[src/rtl/fill_arb_pkg.sv]
// fill_arb_pkg: FSM state encoding, owner codes and bus size codes shared by fill_arb and its beat counter.
package fill_arb_pkg;
  localparam logic [1:0] S_IDLE = 2'd0;
  localparam logic [1:0] S_ADDR = 2'd1;
  localparam logic [1:0] S_DATA = 2'd2;
  localparam logic [1:0] S_DONE = 2'd3;
  localparam logic [1:0] OWN_IC = 2'd1;
  localparam logic [1:0] OWN_DC = 2'd2;
  localparam logic [1:0] OWN_UNC = 2'd3;
  localparam logic [2:0] SZ_BEAT = 3'd7;
  function automatic logic [2:0] last_idx(input int beats);
    return 3'(beats - 1);
  endfunction
endpackage

[src/rtl/fill_arb_beat_ctr.sv]
// fill_beat_ctr: beat index within a line; loads a start offset and wraps modulo the line length.
module fill_beat_ctr (
  input  logic       clk_i,
  input  logic       rst_ni,
  input  logic       load_i,
  input  logic [2:0] start_i,
  input  logic [2:0] last_i,
  input  logic       inc_i,
  output logic [2:0] idx_o
);
  logic [2:0] idx_q, idx_d, mask_q, mask_d;
  always_comb begin
    idx_d = load_i ? start_i : inc_i ? (idx_q + 3'd1) & mask_q : idx_q;
    mask_d = load_i ? last_i : mask_q;
  end
  always_ff @(posedge clk_i or negedge rst_ni)
    if (!rst_ni) begin
      idx_q <= '0;
      mask_q <= '0;
    end else begin
      idx_q <= idx_d;
      mask_q <= mask_d;
    end
  assign idx_o = idx_q;
endmodule

[src/rtl/fill_arb.sv]
// fill_arb: non-preemptive arbiter issuing icache/dcache line fills and uncached accesses on the memory bus.
// Define FILL_ARB_CRITWORD_EN for critical-word-first wrapping fills.
module fill_arb
  import fill_arb_pkg::*;
#(
  parameter int AW = 32,
  parameter int DW = 64,
  parameter int ILINE_BEATS = 4,
  parameter int DLINE_BEATS = 2
) (
  input  logic          clk_i,
  input  logic          rst_ni,
  input  logic          icfill_req_i,
  input  logic [AW-1:0] icfill_pa_i,
  output logic          icbusy_o,
  output logic          icdone_o,
  output logic          icerror_o,
  input  logic          dcfill_req_i,
  input  logic [AW-1:0] dcfill_pa_i,
  output logic          dcbusy_o,
  output logic          dcdone_o,
  output logic          dcerror_o,
  input  logic          unc_req_i,
  input  logic          unc_we_i,
  input  logic [AW-1:0] unc_pa_i,
  input  logic [2:0]    unc_sz_i,
  input  logic [DW-1:0] unc_wdata_i,
  output logic [DW-1:0] fill_data_o,
  output logic [2:0]    fill_idx_o,
  output logic          ic_wen_o,
  output logic          dc_wen_o,
  output logic          bus_req_o,
  input  logic          bus_ack_i,
  output logic [AW-1:0] bus_addr_o,
  output logic [3:0]    bus_len_o,
  output logic          bus_we_o,
  output logic [2:0]    bus_sz_o,
  output logic [DW-1:0] bus_wdata_o,
  input  logic          bus_rvalid_i,
  input  logic [DW-1:0] bus_rdata_i,
  input  logic          bus_rlast_i,
  input  logic          bus_err_i
);
  localparam int BOFF = $clog2(DW / 8);
  localparam logic [AW-1:0] BEAT_MASK = ~AW'(DW / 8 - 1);
  localparam logic [AW-1:0] ILINE_MASK = ~AW'(ILINE_BEATS * DW / 8 - 1);
  localparam logic [AW-1:0] DLINE_MASK = ~AW'(DLINE_BEATS * DW / 8 - 1);
  localparam logic [2:0] ILAST = last_idx(ILINE_BEATS);
  localparam logic [2:0] DLAST = last_idx(DLINE_BEATS);
  logic [1:0] state_q, state_d, own_q, own_d;
  logic [AW-1:0] ic_addr, dc_addr, addr_d, addr_q;
  logic [2:0] ic_start, dc_start, start_d, last_d, sz_q, ctr_idx, fill_idx_q;
  logic [3:0] len_q;
  logic [DW-1:0] wdata_q, fill_data_q;
  logic grant, beat, fin, we_q, err_q, bus_req_q;
  logic icbusy_q, icdone_q, icerror_q, dcbusy_q, dcdone_q, dcerror_q, ic_wen_q, dc_wen_q;
`ifdef FILL_ARB_CRITWORD_EN
  assign ic_addr = icfill_pa_i & BEAT_MASK;
  assign dc_addr = dcfill_pa_i & BEAT_MASK;
  assign ic_start = 3'(icfill_pa_i >> BOFF) & ILAST;
  assign dc_start = 3'(dcfill_pa_i >> BOFF) & DLAST;
`else
  assign ic_addr = icfill_pa_i & ILINE_MASK;
  assign dc_addr = dcfill_pa_i & DLINE_MASK;
  assign ic_start = '0;
  assign dc_start = '0;
`endif
  always_comb begin
    grant = state_q == S_IDLE && (unc_req_i || dcfill_req_i || icfill_req_i);
    own_d = unc_req_i ? OWN_UNC : dcfill_req_i ? OWN_DC : OWN_IC;
    addr_d = unc_req_i ? unc_pa_i : dcfill_req_i ? dc_addr : ic_addr;
    last_d = unc_req_i ? 3'd0 : dcfill_req_i ? DLAST : ILAST;
    start_d = unc_req_i ? 3'd0 : dcfill_req_i ? dc_start : ic_start;
    beat = state_q == S_DATA && bus_rvalid_i;
    fin = beat && bus_rlast_i;
    state_d = state_q == S_IDLE ? (grant ? S_ADDR : S_IDLE) :
              state_q == S_ADDR ? (bus_ack_i ? S_DATA : S_ADDR) :
              state_q == S_DATA ? (fin ? S_DONE : S_DATA) : S_IDLE;
  end
  fill_beat_ctr u_ctr (
    .clk_i  (clk_i),
    .rst_ni (rst_ni),
    .load_i (grant),
    .start_i(start_d),
    .last_i (last_d),
    .inc_i  (beat),
    .idx_o  (ctr_idx)
  );
  always_ff @(posedge clk_i or negedge rst_ni)
    if (!rst_ni) begin
      state_q <= S_IDLE;
      own_q <= '0;
      addr_q <= '0;
      len_q <= '0;
      sz_q <= '0;
      we_q <= 1'b0;
      wdata_q <= '0;
      err_q <= 1'b0;
      bus_req_q <= 1'b0;
      fill_data_q <= '0;
      fill_idx_q <= '0;
      {icbusy_q, icdone_q, icerror_q, dcbusy_q, dcdone_q, dcerror_q, ic_wen_q, dc_wen_q} <= '0;
    end else begin
      state_q <= state_d;
      ic_wen_q <= beat && own_q == OWN_IC;
      dc_wen_q <= beat && own_q != OWN_IC && !we_q;
      icdone_q <= fin && own_q == OWN_IC;
      dcdone_q <= fin && own_q != OWN_IC;
      icerror_q <= fin && own_q == OWN_IC && (err_q || bus_err_i);
      dcerror_q <= fin && own_q != OWN_IC && (err_q || bus_err_i);
      if (grant) begin
        own_q <= own_d;
        addr_q <= addr_d;
        len_q <= {1'b0, last_d};
        sz_q <= unc_req_i ? unc_sz_i : SZ_BEAT;
        we_q <= unc_req_i && unc_we_i;
        wdata_q <= unc_wdata_i;
        err_q <= 1'b0;
        bus_req_q <= 1'b1;
        icbusy_q <= own_d == OWN_IC;
        dcbusy_q <= own_d != OWN_IC;
      end
      if (state_q == S_ADDR && bus_ack_i) bus_req_q <= 1'b0;
      if (beat) begin
        fill_data_q <= bus_rdata_i;
        fill_idx_q <= ctr_idx;
        err_q <= err_q || bus_err_i;
      end
      // busy covers the DONE cycle and drops as the FSM returns to IDLE
      if (state_q == S_DONE) begin
        icbusy_q <= 1'b0;
        dcbusy_q <= 1'b0;
      end
    end
  assign icbusy_o = icbusy_q;
  assign icdone_o = icdone_q;
  assign icerror_o = icerror_q;
  assign dcbusy_o = dcbusy_q;
  assign dcdone_o = dcdone_q;
  assign dcerror_o = dcerror_q;
  assign ic_wen_o = ic_wen_q;
  assign dc_wen_o = dc_wen_q;
  assign fill_data_o = fill_data_q;
  assign fill_idx_o = fill_idx_q;
  assign bus_req_o = bus_req_q;
  assign bus_addr_o = addr_q;
  assign bus_len_o = len_q;
  assign bus_we_o = we_q;
  assign bus_sz_o = sz_q;
  assign bus_wdata_o = wdata_q;
endmodule

[config.mk]
export PLATFORM = asap7
export DESIGN_NAME = fill_arb
export DESIGN_NICKNAME = d
export VERILOG_FILES = /design/src/rtl/fill_arb_pkg.sv /design/src/rtl/fill_arb_beat_ctr.sv /design/src/rtl/fill_arb.sv
export SDC_FILE = /design/constraint.sdc
export NUM_CORES = 1
export LEC_CHECK = 0
export BUFFER_PORTS_ARGS = -buffer_cell BUFx4_ASAP7_75t_R
export CAP_MARGIN = 15
export CORE_MARGIN = 1
export CORE_UTILIZATION = 55
export CORNER = TC
export CTS_BUF_LIST = BUFx16f_ASAP7_75t_R
export DETAILED_ROUTE_END_ITERATION = 12
export GPL_TIMING_DRIVEN = 0
export PLACE_DENSITY = 0.88
export SYNTH_ARGS = -nofsm -noshare
export SYNTH_HDL_FRONTEND = slang
export SYNTH_HIERARCHICAL = 1
export SYNTH_MINIMUM_KEEP_SIZE = 0
export SYNTH_SLANG_ARGS = --single-unit
[constraint.sdc]
# times in ps, capacitances in fF
create_clock -name clk_i -period 650 [get_ports clk_i]
set_input_delay 130 -clock clk_i [delete_from_list [all_inputs] [get_ports clk_i]]
set_output_delay 130 -clock clk_i [all_outputs]
set_load 1 [all_outputs]
# ---- Word level (Yosys, flattened, before mapping)
# Cells that the tools add are included.
dict set report word_totals {
  ff_bits 187
  latchBits 0
  ram_bits 0
  rom_bits 0
  out_inout_bits 180
  n_memories 0
}
dict set report classes {
  n_addsub 1
  multipliers 0
  div 0
  magnitude_cmp 0
  eq_ne 7
  shifts 0
  mux 23
  n_bitwise 1
  reduce_logical 20
}
# cell count
set op_table {}
lappend op_table {{two-way mux 32 bit} 2}
lappend op_table {{two-way mux 2 bit} 8}
lappend op_table {{logical AND 1 bit} 12}
lappend op_table {{two-way mux 1 bit} 10}
lappend op_table {{two-way mux 3 bit} 3}
lappend op_table {{equality test 2 x 1 -> 1 bit, second input constant} 3}
lappend op_table {{nonzero test 2 bit} 3}
lappend op_table {{equality test 2 bit, second input constant} 2}
lappend op_table {{inequality test 2 x 1 -> 1 bit, second input constant} 2}
lappend op_table {{adder 3 x 1 -> 3 bit, second input constant} 1}
lappend op_table {{AND 3 bit} 1}
lappend op_table {{logical OR 1 bit} 3}
lappend op_table {{logical NOT 2 bit} 1}
lappend op_table {{logical NOT 1 bit} 1}

# ---- Depth between registers and ports, before layout
# Gate-level depths: netlist of the first run.
dict set report logic_depth {
  word_depth 7
  ltp_mapped 8
}

# ---- Modules after synthesis
# Netlist of the first run, hierarchy kept.
# mod n_inst cells_per_inst area_each_um2
set modules_own_cells {}
lappend modules_own_cells {fill_arb 1 873 129.266}
lappend modules_own_cells {fill_beat_ctr 1 36 5.001}

# ---- Worst setup path after synthesis of the first run
# No wires, ideal clock.
dict set report synth_path {
  path_type {input to register}
  startpoint {input port unc_req_i}
  endpoint {register u_ctr.idx_q[1], in the netlist u_ctr/idx_o[1]}
  setup_ps 19.0
  t_arrival_ps 298.9
  required_ps 631.0
  setup_slack_ps 332.1
  path_stages 8
  path_buffers 2
  path_cell_list {BUFx6f -> OR3x2 -> NAND2x2 -> INVx1 -> BUFx6f -> INVx2 -> OR2x2 -> OA31x2}
}
dict set report synth_via {
  elab_chain_cells 4
  elab_cells_between_ends 5
  cone_classes {1 x mux; 4 x reduce/logical}
}
# item line_no
set synth_lines {}
lappend synth_lines {{from (decl)} fill_arb.sv:23} ;# input logic unc_req_i,
lappend synth_lines {{logical OR 1 bit (*) (2 in series)} fill_arb.sv:69} ;# grant = state_q == S_IDLE && (unc_req_i || dcfill_req_i || icfill_req_i);
lappend synth_lines {{logical AND 1 bit (*)} fill_arb.sv:69}
lappend synth_lines {{via grant} fill_arb.sv:55} ;# logic grant, beat, fin, we_q, err_q, bus_req_q;
lappend synth_lines {{two-way mux 3 bit / nonzero test 2 bit (equally long branches)} n/a}
lappend synth_lines {{to (signal assigned)} fill_arb_beat_ctr.sv:21} ;# idx_q <= idx_d;
lappend synth_lines {{to (decl)} fill_arb_beat_ctr.sv:11} ;# logic [2:0] idx_q, idx_d, mask_q, mask_d;
# The timed path passes the listed nets; every way through them passes the cells marked *.
# A chain may end at the register's enable or synchronous reset.

# ---- Worst setup path after layout of the first run
dict set report layout_path {
  startpoint {register len_q[1], in the netlist bus_len_o[1]}
  endpoint {output port bus_len_o[1]}
}
# item line_no
set layout_rtl {}
lappend layout_rtl {{from (decl)} fill_arb.sv:53} ;# logic [3:0] len_q;
lappend layout_rtl {{from (signal assigned)} fill_arb.sv:114} ;# len_q <= {1'b0, last_d};
lappend layout_rtl {{to (decl)} fill_arb.sv:35} ;# output logic [3:0] bus_len_o,
# No word-level cell between the ends.

==> report_table.html, run 1 <==
<table>
<tr><th>Metric</th><th>Value</th></tr>
<tr><th colspan="2">Status</th></tr>
<tr><td>Run status</td><td>completed</td></tr>
<tr><th colspan="2">STA</th></tr>
<tr><td>Count of final max-slew check failures</td><td>0</td></tr>
<tr><td>Hold Violations, Final</td><td>0</td></tr>
<tr><td>Final critical path time including I/O delays and setup</td><td>301 ps</td></tr>
<tr><td>Unrepaired setup endpoints after global routing</td><td>no</td></tr>
<tr><td>Hold_ws</td><td>54.8 ps</td></tr>
<tr><td>Worst slew pin tran</td><td>105 ps</td></tr>
<tr><td>Final-layout setup total negative slack</td><td>0 ps</td></tr>
<tr><td>Final setup vio count</td><td>0</td></tr>
<tr><td>Maximum operating frequency</td><td>3320 MHz</td></tr>
<tr><td>Worst Clk Skew</td><td>6.36 ps</td></tr>
<tr><td>Final clock period utilization by the worst path</td><td>0.463</td></tr>
<tr><td>Worst max-slew margin expressed relative to the limit</td><td>0.672</td></tr>
<tr><th colspan="2">Setup path</th></tr>
<tr><td>FF-to-FF End</td><td>u_ctr/idx_o[2]$_DFFE_PN0P_</td></tr>
<tr><td>Arrival time of the worst setup path</td><td>171 ps</td></tr>
<tr><td>Required time at the worst-slack endpoint</td><td>520 ps</td></tr>
<tr><td>Critical path startpoint category</td><td>register</td></tr>
<tr><td>Cell count of the worst reg-to-reg path</td><td>7</td></tr>
<tr><td>Timing startpoint of the critical path</td><td>bus_len_o[1]$_DFFE_PN0P_</td></tr>
<tr><td>CP Class</td><td>register to output pin</td></tr>
<tr><td>Critical path capture point type</td><td>output pin</td></tr>
<tr><td>Maximum fanout along the worst path</td><td>2</td></tr>
<tr><td>Critical register-to-register path startpoint</td><td>state_q[1]$_DFF_PN0_</td></tr>
<tr><td>Flop2flop setup slack</td><td>370 ps</td></tr>
<tr><th colspan="2">Placed design</th></tr>
<tr><td>GP Congestion</td><td>0.582</td></tr>
<tr><td>Final HPWL from detailed placement</td><td>2970 um</td></tr>
<tr><td>Number of buffers inserted by port buffering</td><td>404</td></tr>
<tr><th colspan="2">Floorplan</th></tr>
<tr><td>Initial standard-cell utilization of the core</td><td>0.561</td></tr>
<tr><td>Number of placed I/O pins</td><td>417</td></tr>
<tr><td>Area of the die</td><td>311 um^2</td></tr>
<tr><td>Die height</td><td>17.6 um</td></tr>
<tr><td>Core Rows</td><td>57</td></tr>
<tr><td>Die Wd</td><td>17.6 um</td></tr>
<tr><td>CORE AREA</td><td>239 um^2</td></tr>
<tr><th colspan="2">Worst hold path</th></tr>
<tr><td>Worst hold path endpoint</td><td>dc_wen_o$_DFF_PN0_</td></tr>
<tr><td>Kind of path behind the tightest hold check</td><td>register to register</td></tr>
<tr><td>Worst hold path depth</td><td>1</td></tr>
<tr><td>Hold wc startpoint</td><td>bus_we_o$_DFFE_PN0P_</td></tr>
<tr><th colspan="2">Routing</th></tr>
<tr><td>Pre-Repair DR Iteration Count</td><td>4</td></tr>
<tr><td>DR iter-0 viols</td><td>212</td></tr>
<tr><td>Final routed DRC violation total</td><td>0</td></tr>
<tr><td>Routed wire length</td><td>3710 um</td></tr>
<tr><td>Remaining number of nets flagged by the antenna check after routing</td><td>0</td></tr>
<tr><td>Vias</td><td>11000</td></tr>
<tr><td>WL per Instance</td><td>2.24 um</td></tr>
<tr><td>Ratio of routed vias to standard cells</td><td>6.66</td></tr>
<tr><th colspan="2">Logic synthesis</th></tr>
<tr><td>Post-synthesis cell area</td><td>134 um^2</td></tr>
<tr><td>Post-synthesis sequential area ratio</td><td>0.534</td></tr>
<tr><td>Gate count after technology mapping</td><td>909</td></tr>
<tr><td>Distinct cell type count of the synthesized netlist</td><td>33</td></tr>
<tr><td>Flop and latch count out of synthesis</td><td>189</td></tr>
<tr><td>Synthesis Warnings</td><td>33</td></tr>
<tr><td>Avg Synthesized Cell Area</td><td>0.148 um^2</td></tr>
<tr><th colspan="2">Clocking</th></tr>
<tr><td>CTS Root Buffer Type</td><td>BUFx16f_ASAP7_75t_R</td></tr>
<tr><td>CTS Buf Count</td><td>17</td></tr>
<tr><td>Setup Fix Bufs, Post-CTS</td><td>0</td></tr>
<tr><td>Register clock-pin slew on the reported worst setup and hold paths</td><td>14 ps</td></tr>
<tr><td>TritonCTS clock tree</td><td>done</td></tr>
<tr><td>Number of levels in the clock H-tree</td><td>4</td></tr>
<tr><td>Number of buffers inserted for hold repair after clock tree synthesis</td><td>0</td></tr>
<tr><td>Clock buffer depth</td><td>2</td></tr>
<tr><td>Post-cts repair resize count</td><td>0</td></tr>
<tr><td>Clock insertion delay at the later pin of the skew report</td><td>60 ps</td></tr>
<tr><td>Number of clock sinks</td><td>189</td></tr>
<tr><th colspan="2">GRT</th></tr>
<tr><td>Overall fraction of global-route tracks in use</td><td>0.144</td></tr>
<tr><td>GR Overflow Total</td><td>0</td></tr>
<tr><td>Maximum number of pins on one net before global-route repair</td><td>73</td></tr>
<tr><td>Via count of the first global-routing pass</td><td>10600</td></tr>
<tr><td>First-pass GRT wire length</td><td>5580 um</td></tr>
<tr><th colspan="2">Power</th></tr>
<tr><td>Proportion of power drawn by the clock network</td><td>0.183</td></tr>
<tr><td>Static leakage power</td><td>149 nW</td></tr>
<tr><td>Reg power frac</td><td>0.322</td></tr>
<tr><td>Relative contribution of combinational cells to total power</td><td>0.495</td></tr>
<tr><td>Peak ir drop on the vdd network</td><td>4250 uV</td></tr>
<tr><td>Total internal power</td><td>0.00129 W</td></tr>
<tr><td>P_sw</td><td>0.000634 W</td></tr>
<tr><td>Proportion of total power due to net switching</td><td>0.330</td></tr>
<tr><td>Power density over the cells</td><td>9790 nW/um^2</td></tr>
<tr><th colspan="2">Final layout</th></tr>
<tr><td>Final nets</td><td>1764</td></tr>
<tr><td>Antenna fix cells</td><td>0</td></tr>
<tr><td>Fraction of final layout cells with drive strength greater than 1</td><td>0.435</td></tr>
<tr><td>Growth of design area from synthesis to finish</td><td>46.0%</td></tr>
<tr><th colspan="2">Run</th></tr>
<tr><td>Total of max-cap violations</td><td>0</td></tr>
</table>
==> power by group through the flow <==
stage	sequential [W]	combinational (W)	clock, W
finish	0.000618	0.000950	0.000352
global route	0.000625	0.000991	0.000362
CTS	0.000619	0.000953	0.000352
detailed placement	0.000625	0.000946	0
global placement	0.000623	0.000933	0
floorplan	0.000617	0.000564	0
==> registers in the layout (all words and copies together) (netlist names), 2 cells and up <==
register and flops:
bus_wdata_o 64, fill_data_o 64, bus_addr_o 32, bus_sz_o 3, fill_idx_o 3, u_ctr/idx_o 3
u_ctr/mask_q 3, bus_len_o 2, own_q 2, state_q 2
==> worst max path at each step <==
stage | slack [ps] | endpoint
after floorplan | 332 | u_ctr/idx_o[1]$_DFFE_PN0P_
after global placement | 300 | u_ctr/idx_o[1]$_DFFE_PN0P_
after detailed placement | 298 | u_ctr/idx_o[1]$_DFFE_PN0P_
after CTS | 349 | bus_len_o[1]
after global routing | 343 | bus_len_o[1]
final | 349 | bus_len_o[1]
==> placed cells by master (no fill, tap or decap), types with 2 or more instances in the layout <==
| cell type | count |
|---|---|
| AOI21x1_ASAP7_75t_R | 6 |
| AOI22x1_ASAP7_75t_R | 2 |
| AO21x2_ASAP7_75t_R | 46 |
| NOR2x1_ASAP7_75t_R | 5 |
| INVx8_ASAP7_75t_R | 3 |
| INVx1_ASAP7_75t_R | 196 |
| TIEHIx1_ASAP7_75t_R | 189 |
| AO21x1_ASAP7_75t_R | 93 |
| BUFx24_ASAP7_75t_R | 3 |
| OR2x2_ASAP7_75t_R | 4 |
| BUFx16f_ASAP7_75t_R | 17 |
| BUFx4_ASAP7_75t_R | 403 |
| AO32x1_ASAP7_75t_R | 31 |
| INVx6_ASAP7_75t_R | 3 |
| BUFx6f_ASAP7_75t_R | 16 |
| INVx5_ASAP7_75t_R | 3 |
| TIELOx1_ASAP7_75t_R | 6 |
| NAND2x1_ASAP7_75t_R | 5 |
| AO211x2_ASAP7_75t_R | 27 |
| BUFx4f_ASAP7_75t_R | 2 |
| INVx2_ASAP7_75t_R | 8 |
| AND3x1_ASAP7_75t_R | 73 |
| AND2x2_ASAP7_75t_R | 31 |
| AO22x2_ASAP7_75t_R | 6 |
| OA21x2_ASAP7_75t_R | 31 |
| AND4x1_ASAP7_75t_R | 70 |
| BUFx2_ASAP7_75t_R | 52 |
| BUFx3_ASAP7_75t_R | 6 |
| DFFASRHQNx1_ASAP7_75t_R | 189 |
==> final cells by class <==
cell class                 instances  area [um^2]
tap                              114         3.32
buffer                            77         7.14
multi-input combinational        439         46.5
sequential                       189         71.6
timing repair buffer             407         42.6
clock inverter                    15         2.03
fill                            1080         43.3
tie                              195         8.53
clock buffer                      17         5.45
inverter                         201         8.86
==> stage by stage <==
step	power, W	util	area, um^2	setup WS [ps]	cells
after floorplan	0.00118	-	143	332	1101
after global placement	0.00156	0.782	187	300	1619
after detailed placement	0.00157	0.788	189	298	1622
after CTS	0.00192	0.819	196	349	1654
after global routing	0.00198	0.819	196	343	1654
final	0.00192	0.819	196	349	1654
==> kinds of logic (layout without fill, tap and decap cells) <==
| kind of cell | count (synthesis) | count (layout) | synth area share |
|---|---|---|---|
| AOI/OAI and AO/OA | 247 | 247 | 0.213 |
| other | 3 | 195 | 0.000977 |
| DFF | 189 | 189 | 0.534 |
| buffers and inverters | 278 | 717 | 0.119 |
| and+or+nand+nor | 192 | 192 | 0.133 |
==> critical path, cell delays in order, from the launching register on <==
cell	delay, ps
DFFASRHQNx1_ASAP7_75t_R	68
INVx1_ASAP7_75t_R	15
BUFx4_ASAP7_75t_R	26
==> routing by layer <==
layer  vias up  routed length (um)  global-route usage
M1        4065                   -                   -
M2        5642                1000               0.276
M3        1019                1710               0.277
M4         287                 641              0.0865
M5           0                 354              0.0770
M6           0                   0                   0
M7           -                   0                   0
==> cell usage after synthesis, drive strengths merged <==
master     instances  area share
AND2              31       0.020
AND3              73       0.048
AND4              70       0.053
AO21             139       0.096
AO211             27       0.047
AO22               6      0.0065
AO221              1      0.0011
AO32              31       0.027
AOI21              6      0.0052
AOI22              2      0.0022
AOI221             1      0.0015
BUF               77       0.053
DFFASRHQN        189        0.53
INV              201       0.066
NAND2              6      0.0043
NOR2               5      0.0033
OA21              31       0.024
OA211              1     0.00087
OA31               1      0.0016
OAI21              1     0.00087
OR2                4      0.0026
OR3                2      0.0014
OR4                1     0.00076
TIEHI              2     0.00065
TIELO              1     0.00033
Note: power is estimated with default switching activity, not from simulation.
==> run 2, diff against run 1 <==
Settings changed: CORE_UTILIZATION 55 to 51, PLACE_DENSITY 0.88 to 0.83.
Clock period 650 ps to 287 ps, I/O delays scaled along.
==> run 2 against run 1 <==
Wire length up 1.7%; register-to-register slack worse by 360 ps; combinational power up 130%; sequential share of layout area down 0.092 points; flip-flop and latch count unchanged; setup slack worse by 340 ps; die area up 6.9%; global-route usage down 0.78 points; first-iteration DRC count up 43%; clock power up 120%.
==> report_table.html, run 2 (synthesis gave the netlist of run 1 again) <==
<table>
<tr><th>Metric</th><th>Value</th></tr>
<tr><th colspan="2">Floorplan</th></tr>
<tr><td>Area of the die</td><td>332 um^2 (+6.9%)</td></tr>
<tr><td>Initial standard-cell utilization of the core</td><td>0.522 (-0.0390)</td></tr>
<tr><td>CORE AREA</td><td>257 um^2 (+7.5%)</td></tr>
<tr><td>Number of placed I/O pins</td><td>417 (unchanged)</td></tr>
<tr><td>Die Wd</td><td>18.2 um (+3.4%)</td></tr>
<tr><td>Core Rows</td><td>59 (+3.5%)</td></tr>
<tr><td>Die height</td><td>18.2 um (+3.4%)</td></tr>
<tr><th colspan="2">Final layout</th></tr>
<tr><td>Area used by sequential logic in the layout</td><td>71.6 um^2 (unchanged)</td></tr>
<tr><td>Most used cells in the layout excluding fill and tap cells</td><td>BUFx4_ASAP7_75t_R, INVx1_ASAP7_75t_R, DFFASRHQNx1_ASAP7_75t_R, TIEHIx1_ASAP7_75t_R, AO21x1_ASAP7_75t_R</td></tr>
<tr><td>Final nets</td><td>1766 (+0.11%)</td></tr>
<tr><td>Fill cell total of the finished layout</td><td>1329 (+23%)</td></tr>
<tr><td>Total non-filler cell area in the finished layout</td><td>197 um^2 (+0.25%)</td></tr>
<tr><td>Antenna fix cells</td><td>0 (unchanged)</td></tr>
<tr><td>Post-route non-filler standard cell count</td><td>1660 (+0.36%)</td></tr>
<tr><td>Most common library cell in the layout ignoring fill and taps</td><td>BUFx4_ASAP7_75t_R</td></tr>
<tr><td>Growth of design area from synthesis to finish</td><td>46.4%</td></tr>
<tr><td>Multi-input logic area</td><td>46.5 um^2 (unchanged)</td></tr>
<tr><td>Fraction of final layout cells with drive strength greater than 1</td><td>0.434 (-0.00121)</td></tr>
<tr><th colspan="2">GRT</th></tr>
<tr><td>Via count of the first global-routing pass</td><td>10700 (+1.4%)</td></tr>
<tr><td>Maximum number of pins on one net before global-route repair</td><td>72 (-1.4%)</td></tr>
<tr><td>Overall fraction of global-route tracks in use</td><td>0.136 (-0.00776)</td></tr>
<tr><td>First-pass GRT wire length</td><td>5640 um (+1.0%)</td></tr>
<tr><td>GR Overflow Total</td><td>0 (unchanged)</td></tr>
<tr><th colspan="2">Clocking</th></tr>
<tr><td>CTS Buf Count</td><td>17 (unchanged)</td></tr>
<tr><td>Clock buffer depth</td><td>2 (unchanged)</td></tr>
<tr><td>Number of clock sinks</td><td>189 (unchanged)</td></tr>
<tr><td>Post-cts repair resize count</td><td>0 (unchanged)</td></tr>
<tr><td>CTS Root Buffer Type</td><td>BUFx16f_ASAP7_75t_R</td></tr>
<tr><td>TritonCTS clock tree</td><td>done</td></tr>
<tr><td>Number of levels in the clock H-tree</td><td>4 (unchanged)</td></tr>
<tr><td>Register clock-pin slew on the reported worst setup and hold paths</td><td>17 ps (+2 ps)</td></tr>
<tr><td>Clock insertion delay at the later pin of the skew report</td><td>62 ps (+2 ps)</td></tr>
<tr><th colspan="2">STA</th></tr>
<tr><td>Final critical path time including I/O delays and setup</td><td>281 ps</td></tr>
<tr><td>Maximum operating frequency</td><td>3550 MHz</td></tr>
<tr><td>Count of final max-slew check failures</td><td>0 (unchanged)</td></tr>
<tr><td>Final clock period utilization by the worst path</td><td>0.981</td></tr>
<tr><td>Worst slew pin tran</td><td>113 ps (+8.47 ps)</td></tr>
<tr><td>Worst Clk Skew</td><td>7.00 ps (+0.632 ps)</td></tr>
<tr><td>Worst max-slew margin expressed relative to the limit</td><td>0.646 (-0.0265)</td></tr>
<tr><td>Unrepaired setup endpoints after global routing</td><td>no</td></tr>
<tr><td>Hold Violations, Final</td><td>0 (unchanged)</td></tr>
<tr><td>Final-layout setup total negative slack</td><td>0 ps (unchanged)</td></tr>
<tr><td>Final setup vio count</td><td>0 (unchanged)</td></tr>
<tr><th colspan="2">Setup path</th></tr>
<tr><td>Timing startpoint of the critical path</td><td>state_q[1]$_DFF_PN0_</td></tr>
<tr><td>Critical path startpoint category</td><td>register</td></tr>
<tr><td>Critical register-to-register path startpoint</td><td>state_q[1]$_DFF_PN0_</td></tr>
<tr><td>Maximum fanout along the worst path</td><td>11 (+9)</td></tr>
<tr><td>Required time at the worst-slack endpoint</td><td>325 ps (-195 ps)</td></tr>
<tr><td>Critical path capture point type</td><td>register</td></tr>
<tr><td>Arrival time of the worst setup path</td><td>319 ps (+149 ps)</td></tr>
<tr><td>CP Class</td><td>register to register</td></tr>
<tr><th colspan="2">Routing</th></tr>
<tr><td>Detailed-routed wire length on M3</td><td>1650 um (-3.3%)</td></tr>
<tr><td>Vias</td><td>11200 (+1.5%)</td></tr>
<tr><td>Routed M4 length</td><td>604 um (-5.8%)</td></tr>
<tr><td>Final routed DRC violation total</td><td>0 (unchanged)</td></tr>
<tr><td>Ratio of routed vias to standard cells</td><td>6.73 (+1.1%)</td></tr>
<tr><td>Routed wire length</td><td>3770 um (+1.7%)</td></tr>
<tr><td>Routed length on M2</td><td>1090 um (+8.7%)</td></tr>
<tr><td>WL per Instance</td><td>2.27 um (+1.4%)</td></tr>
<tr><td>DR iter-0 viols</td><td>303 (+43%)</td></tr>
<tr><td>Remaining number of nets flagged by the antenna check after routing</td><td>0 (unchanged)</td></tr>
<tr><td>Pre-Repair DR Iteration Count</td><td>4 (unchanged)</td></tr>
<tr><th colspan="2">Worst hold path</th></tr>
<tr><td>Kind of path behind the tightest hold check</td><td>primary input to async pin</td></tr>
<tr><th colspan="2">Power</th></tr>
<tr><td>Power consumption</td><td>0.00434 W (+130%)</td></tr>
<tr><td>Peak ir drop on the vdd network</td><td>9480 uV (+120%)</td></tr>
<tr><td>Power density over the cells</td><td>22100 nW/um^2 (+130%)</td></tr>
<tr><td>Static leakage power</td><td>149 nW (-0.14%)</td></tr>
<tr><th colspan="2">Placed design</th></tr>
<tr><td>Final HPWL from detailed placement</td><td>3010 um (+1.5%)</td></tr>
<tr><td>DP Cell Count</td><td>1626 (+0.25%)</td></tr>
<tr><td>GP Congestion</td><td>0.593 (+1.8%)</td></tr>
<tr><td>Number of buffers inserted by port buffering</td><td>404 (unchanged)</td></tr>
<tr><td>Placed Instance Area</td><td>189 um^2 (about the same)</td></tr>
<tr><th colspan="2">Status</th></tr>
<tr><td>Run status</td><td>completed</td></tr>
<tr><th colspan="2">Run</th></tr>
<tr><td>Total of max-cap violations</td><td>0 (unchanged)</td></tr>
</table>
## run 2: cell types whose count changed in the layout (fill, tap and decap cells not counted), sizes merged
cell	before	now
BUF	501	503
CKINVDC	2	4
INV	214	212
## run 2: area by class of cell
cell class,instances,share of cell area
Sequential cell,189,0.365
Multi-Input combinational cell,439,0.237
Timing Repair Buffer,409,0.217
Inverter,201,0.0451
Tie cell,195,0.0434
Buffer,77,0.0364
Clock buffer,17,0.0277
Tap cell,118,0.0175
Clock inverter,15,0.0115
## run 2: repair_timing
| item | CTS | global route |
|---|---|---|
| hold buffers | 1 | 1 |
| setup buffers | 0 | 0 |
| hold endpoints to repair | 3 | 1 |
## run 2: final timing paths
kind                                                    end  slack [ps]  depth (start not counted)
worst max register to register   u_ctr/idx_o[2]$_DFFE_PN0P_           6                          7
worst min register to register        bus_req_o$_DFFE_PN0P_          56                          1
max in group asynchronous       fill_data_o[46]$_DFFE_PN0P_          75                          6
worst min-delay path            bus_wdata_o[29]$_DFFE_PN0P_          20                          3
min in group clk_i                       dcdone_o$_DFF_PN0_          25                          2
worst max-delay path             u_ctr/idx_o[2]$_DFFE_PN0P_           6                          7
## run 2: through the flow
stage / hold slack (ps) / setup slack (ps) / utilization
after floorplan: 36.2 / 26.3 / -
after global placement: 56.7 / 11.1 / 0.728
after detailed placement: 53.8 / 8.19 / 0.734
after CTS: 2.64 / 6.97 / 0.764
after global routing: 16.5 / 0.204 / 0.764
final: 19.7 / 5.53 / 0.764
## run 2: worst max-delay path: stages, from the launching register on
cell and delay, ps:
DFFASRHQNx1_ASAP7_75t_R 65, BUFx3_ASAP7_75t_R 34, OR3x1_ASAP7_75t_R 30, BUFx3_ASAP7_75t_R 25
INVx2_ASAP7_75t_R 25, INVx1_ASAP7_75t_R 22, OR4x1_ASAP7_75t_R 42, AOI22x1_ASAP7_75t_R 16
## run 2: per-layer routing
| layer | GRT usage | vias to the layer above | part of all wire |
|---|---|---|---|
| M7 | 0 | - | 0 |
| M6 | 0 | 0 | 0 |
| M5 | 0.0861 | 0 | 0.11 |
| M4 | 0.0717 | 286 | 0.16 |
| M3 | 0.250 | 981 | 0.44 |
| M2 | 0.275 | 5839 | 0.29 |
| M1 | - | 4069 | - |
## run 2: where the power goes
part           switching (W)  internal [W]
Clock               0.000346      0.000434
Combinational       0.000960       0.00120
Sequential          0.000122       0.00127
==> run 3, diff against run 2 <==
--- a/config.mk
+++ b/config.mk
@@ -16,2 +16,4 @@
 export PLACE_DENSITY = 0.83
+export RECOVER_POWER = 25
+export SETUP_SLACK_MARGIN = 30.0
 export SYNTH_ARGS = -nofsm -noshare
--- a/constraint.sdc
+++ b/constraint.sdc
@@ -4,2 +4,2 @@
 set_output_delay 57.4 -clock clk_i [all_outputs]
-set_load 1 [all_outputs]
+set_load 0.5 [all_outputs]
==> run 3 against run 2 <==
Combinational power shrank 2%; sequential power about the same; clock power down 2.9%; clock skew is 0.92 ps lower; worst hold slack gained 4.3 ps; setup slack better by 32 ps; register-to-register slack better by 32 ps; first-iteration DRC count down 29%; via count shrank 0.28%; largest cell class unchanged; largest power group unchanged.
==> report_table.html, run 3 (synthesis gave the netlist of run 1 again) <==
<table>
<tr><th>Metric</th><th>Value</th></tr>
<tr><th colspan="2">Final layout</th></tr>
<tr><td>Final nets</td><td>1774 (+0.45%)</td></tr>
<tr><td>Most common library cell in the layout ignoring fill and taps</td><td>BUFx4_ASAP7_75t_R</td></tr>
<tr><td>Most used cells in the layout excluding fill and tap cells</td><td>BUFx4_ASAP7_75t_R, INVx1_ASAP7_75t_R, DFFASRHQNx1_ASAP7_75t_R, TIEHIx1_ASAP7_75t_R, AO21x1_ASAP7_75t_R</td></tr>
<tr><td>Fraction of final layout cells with drive strength greater than 1</td><td>0.439 (+0.00478)</td></tr>
<tr><td>Total non-filler cell area in the finished layout</td><td>197 um^2 (about the same)</td></tr>
<tr><td>Antenna fix cells</td><td>0 (unchanged)</td></tr>
<tr><td>Growth of design area from synthesis to finish</td><td>46.5% (about the same)</td></tr>
<tr><th colspan="2">Clocking</th></tr>
<tr><td>Register clock-pin slew on the reported worst setup and hold paths</td><td>12 ps (-4 ps)</td></tr>
<tr><td>Clock insertion delay at the later pin of the skew report</td><td>61 ps (about the same)</td></tr>
<tr><td>TritonCTS clock tree</td><td>done</td></tr>
<tr><td>Number of levels in the clock H-tree</td><td>4 (unchanged)</td></tr>
<tr><td>CTS Buf Count</td><td>17 (unchanged)</td></tr>
<tr><td>CTS Root Buffer Type</td><td>BUFx16f_ASAP7_75t_R</td></tr>
<tr><td>Clock buffer depth</td><td>2 (unchanged)</td></tr>
<tr><td>Number of clock sinks</td><td>189 (unchanged)</td></tr>
<tr><th colspan="2">Power</th></tr>
<tr><td>Static leakage power</td><td>150 nW (+0.64%)</td></tr>
<tr><td>Power consumption</td><td>0.00428 W (-1.4%)</td></tr>
<tr><td>Power density over the cells</td><td>21700 nW/um^2 (-1.5%)</td></tr>
<tr><td>Peak ir drop on the vdd network</td><td>10600 uV (+12%)</td></tr>
<tr><th colspan="2">STA</th></tr>
<tr><td>Final critical path time including I/O delays and setup</td><td>250 ps (-31.9 ps)</td></tr>
<tr><td>Final-layout setup total negative slack</td><td>0 ps (unchanged)</td></tr>
<tr><td>Unrepaired setup endpoints after global routing</td><td>no</td></tr>
<tr><td>Count of final max-slew check failures</td><td>0 (unchanged)</td></tr>
<tr><td>Maximum operating frequency</td><td>4010 MHz (+13%)</td></tr>
<tr><td>Worst slew pin tran</td><td>143 ps (+29.7 ps)</td></tr>
<tr><td>Hold Violations, Final</td><td>0 (unchanged)</td></tr>
<tr><td>Worst Clk Skew</td><td>6.08 ps (-0.920 ps)</td></tr>
<tr><td>Final clock period utilization by the worst path</td><td>0.869 (-0.111)</td></tr>
<tr><td>Worst max-slew margin expressed relative to the limit</td><td>0.553 (-0.0928)</td></tr>
<tr><td>Final setup vio count</td><td>0 (unchanged)</td></tr>
<tr><th colspan="2">Worst hold path</th></tr>
<tr><td>Kind of path behind the tightest hold check</td><td>primary input to register</td></tr>
<tr><th colspan="2">Setup path</th></tr>
<tr><td>Required time at the worst-slack endpoint</td><td>325 ps (about the same)</td></tr>
<tr><td>Most frequent cell on the critical path</td><td>BUFx6f_ASAP7_75t_R</td></tr>
<tr><td>Stage delay of the slowest cell on the critical path</td><td>73 ps (+9 ps)</td></tr>
<tr><td>CP Class</td><td>register to register</td></tr>
<tr><td>Crit-path cells</td><td>BUFx6f, OR3x1, BUFx6f, INVx5, INVx2, OR4x1, AOI22x1</td></tr>
<tr><td>Critical path capture point type</td><td>register</td></tr>
<tr><td>Buf/Inv on CP</td><td>4 (unchanged)</td></tr>
<tr><td>Critical path's top delay family</td><td>flip-flops</td></tr>
<tr><td>Maximum fanout along the worst path</td><td>7 (-4)</td></tr>
<tr><td>Critical path startpoint category</td><td>register</td></tr>
<tr><td>Slowest-stage cell, CP</td><td>DFFASRHQNx1_ASAP7_75t_R</td></tr>
<tr><td>Arrival time of the worst setup path</td><td>287 ps (-32 ps)</td></tr>
<tr><th colspan="2">Floorplan</th></tr>
<tr><td>Core Rows</td><td>59 (unchanged)</td></tr>
<tr><td>CORE AREA</td><td>257 um^2 (unchanged)</td></tr>
<tr><td>Area of the die</td><td>332 um^2 (unchanged)</td></tr>
<tr><td>Die Wd</td><td>18.2 um (unchanged)</td></tr>
<tr><td>Initial standard-cell utilization of the core</td><td>0.522 (unchanged)</td></tr>
<tr><td>Number of placed I/O pins</td><td>417 (unchanged)</td></tr>
<tr><td>Die height</td><td>18.2 um (unchanged)</td></tr>
<tr><th colspan="2">Placed design</th></tr>
<tr><td>Final HPWL from detailed placement</td><td>3060 um (+1.7%)</td></tr>
<tr><td>Number of buffers inserted by port buffering</td><td>404 (unchanged)</td></tr>
<tr><td>GP Congestion</td><td>0.584 (-1.5%)</td></tr>
<tr><td>Placed Instance Area</td><td>189 um^2 (about the same)</td></tr>
<tr><th colspan="2">Routing</th></tr>
<tr><td>Final routed DRC violation total</td><td>0 (unchanged)</td></tr>
<tr><td>Ratio of routed vias to standard cells</td><td>6.69 (-0.64%)</td></tr>
<tr><td>Vias</td><td>11100 (-0.28%)</td></tr>
<tr><td>WL per Instance</td><td>2.28 um (+0.56%)</td></tr>
<tr><td>Pre-Repair DR Iteration Count</td><td>4 (unchanged)</td></tr>
<tr><td>Remaining number of nets flagged by the antenna check after routing</td><td>0 (unchanged)</td></tr>
<tr><td>Routed wire length</td><td>3810 um (+0.93%)</td></tr>
<tr><td>DR iter-0 viols</td><td>215 (-29%)</td></tr>
<tr><th colspan="2">GRT</th></tr>
<tr><td>GR Overflow Total</td><td>0 (unchanged)</td></tr>
<tr><td>Maximum number of pins on one net before global-route repair</td><td>65 (-9.7%)</td></tr>
<tr><td>Via count of the first global-routing pass</td><td>10500 (-2.1%)</td></tr>
<tr><td>First-pass GRT wire length</td><td>5680 um (+0.75%)</td></tr>
<tr><td>Overall fraction of global-route tracks in use</td><td>0.138 (+0.00152)</td></tr>
<tr><th colspan="2">Status</th></tr>
<tr><td>Run status</td><td>completed</td></tr>
<tr><th colspan="2">Run</th></tr>
<tr><td>Total of max-cap violations</td><td>0 (unchanged)</td></tr>
</table>
[run 3: cell types whose count changed in the layout (fill, tap and decap cells not counted), moves of 2 or more]
cell | previous run | this run
BUFx6f_ASAP7_75t_R | 16 | 20
INVx6_ASAP7_75t_R | 3 | 1
INVx1_ASAP7_75t_R | 199 | 195
CKINVDCx6p67_ASAP7_75t_R | 2 | 0
INVx5_ASAP7_75t_R | 0 | 2
INVx4_ASAP7_75t_R | 5 | 2
INVx3_ASAP7_75t_R | 0 | 4
BUFx3_ASAP7_75t_R | 6 | 13
INVx2_ASAP7_75t_R | 5 | 7
[run 3: layout make-up]
type                            instances  area, um^2
Buffer                                 77        7.28
Clock buffer                           17        5.45
Clock inverter                         13        1.75
Fill cell                            1301        60.5
Inverter                              201        8.94
Multi-Input combinational cell        439        46.5
Sequential cell                       189        71.6
Tap cell                              118        3.44
Tie cell                              195        8.53
Timing Repair Buffer                  417        43.1
[run 3: metrics by stage]
| stage | cells | hold slack [ps] | util | setup WS (ps) |
|---|---|---|---|---|
| after floorplan | 1101 | 36.2 | - | 31.8 |
| after global placement | 1623 | 56.6 | 0.728 | 11.4 |
| after global routing | 1666 | 21.7 | 0.765 | 16.9 |
| after CTS | 1659 | 0.688 | 0.763 | 20.0 |
| final | 1666 | 23.9 | 0.765 | 37.5 |
| after detailed placement | 1626 | 58.0 | 0.734 | 11.7 |
[run 3: what timing repair did]
item	4_1_cts	5_1_grt
pin swaps	1	1
endpoints found under the setup margin	5	12
gates resized for setup	2	6
hold buffers	0	1
setup buffers	3	6
hold endpoints to repair	0	1
[run 3: final timing paths]
check                                startpoint                          end  slack, ps  cells after the start
max                        state_q[1]$_DFF_PN0_   u_ctr/idx_o[2]$_DFFE_PN0P_         37                      7
min                                 unc_pa_i[3]    bus_addr_o[3]$_DFFE_PN0P_         24                      2
max reg2reg                state_q[1]$_DFF_PN0_   u_ctr/idx_o[2]$_DFFE_PN0P_         37                      7
min reg2reg                bus_we_o$_DFFE_PN0P_           dc_wen_o$_DFF_PN0_         57                      1
max in group asynchronous                rst_ni   bus_addr_o[25]$_DFFE_PN0P_         46                      5
min in group asynchronous                rst_ni  bus_wdata_o[26]$_DFFE_PN0P_         29                      2
[run 3: worst reg2reg max path: stages, from the launching register on]
cell	delay [ps]
DFFASRHQNx1_ASAP7_75t_R	73
BUFx6f_ASAP7_75t_R	27
OR3x1_ASAP7_75t_R	29
BUFx6f_ASAP7_75t_R	21
INVx5_ASAP7_75t_R	11
INVx2_ASAP7_75t_R	11
OR4x1_ASAP7_75t_R	40
AOI22x1_ASAP7_75t_R	16
[run 3: power breakdown]
group	switching (W)	total, W	internal [W]
Sequential	0.000123	0.00140	0.00127
Clock	0.000331	0.000757	0.000426
Combinational	0.000899	0.00212	0.00122
Total	0.00135	0.00428	0.00292
[run 3: per-layer routing]
| metal | part of all wire | up-vias | global-route usage | wire length (um) |
|---|---|---|---|---|
| M3 | 0.44 | 970 | 0.256 | 1690 |
| M2 | 0.29 | 5787 | 0.277 | 1090 |
| M6 | 0 | 0 | 0 | 0 |
| M4 | 0.16 | 304 | 0.0748 | 620 |
| M1 | - | 4083 | - | - |
| M7 | 0 | - | 0 | 0 |
| M5 | 0.11 | 0 | 0.0817 | 410 |
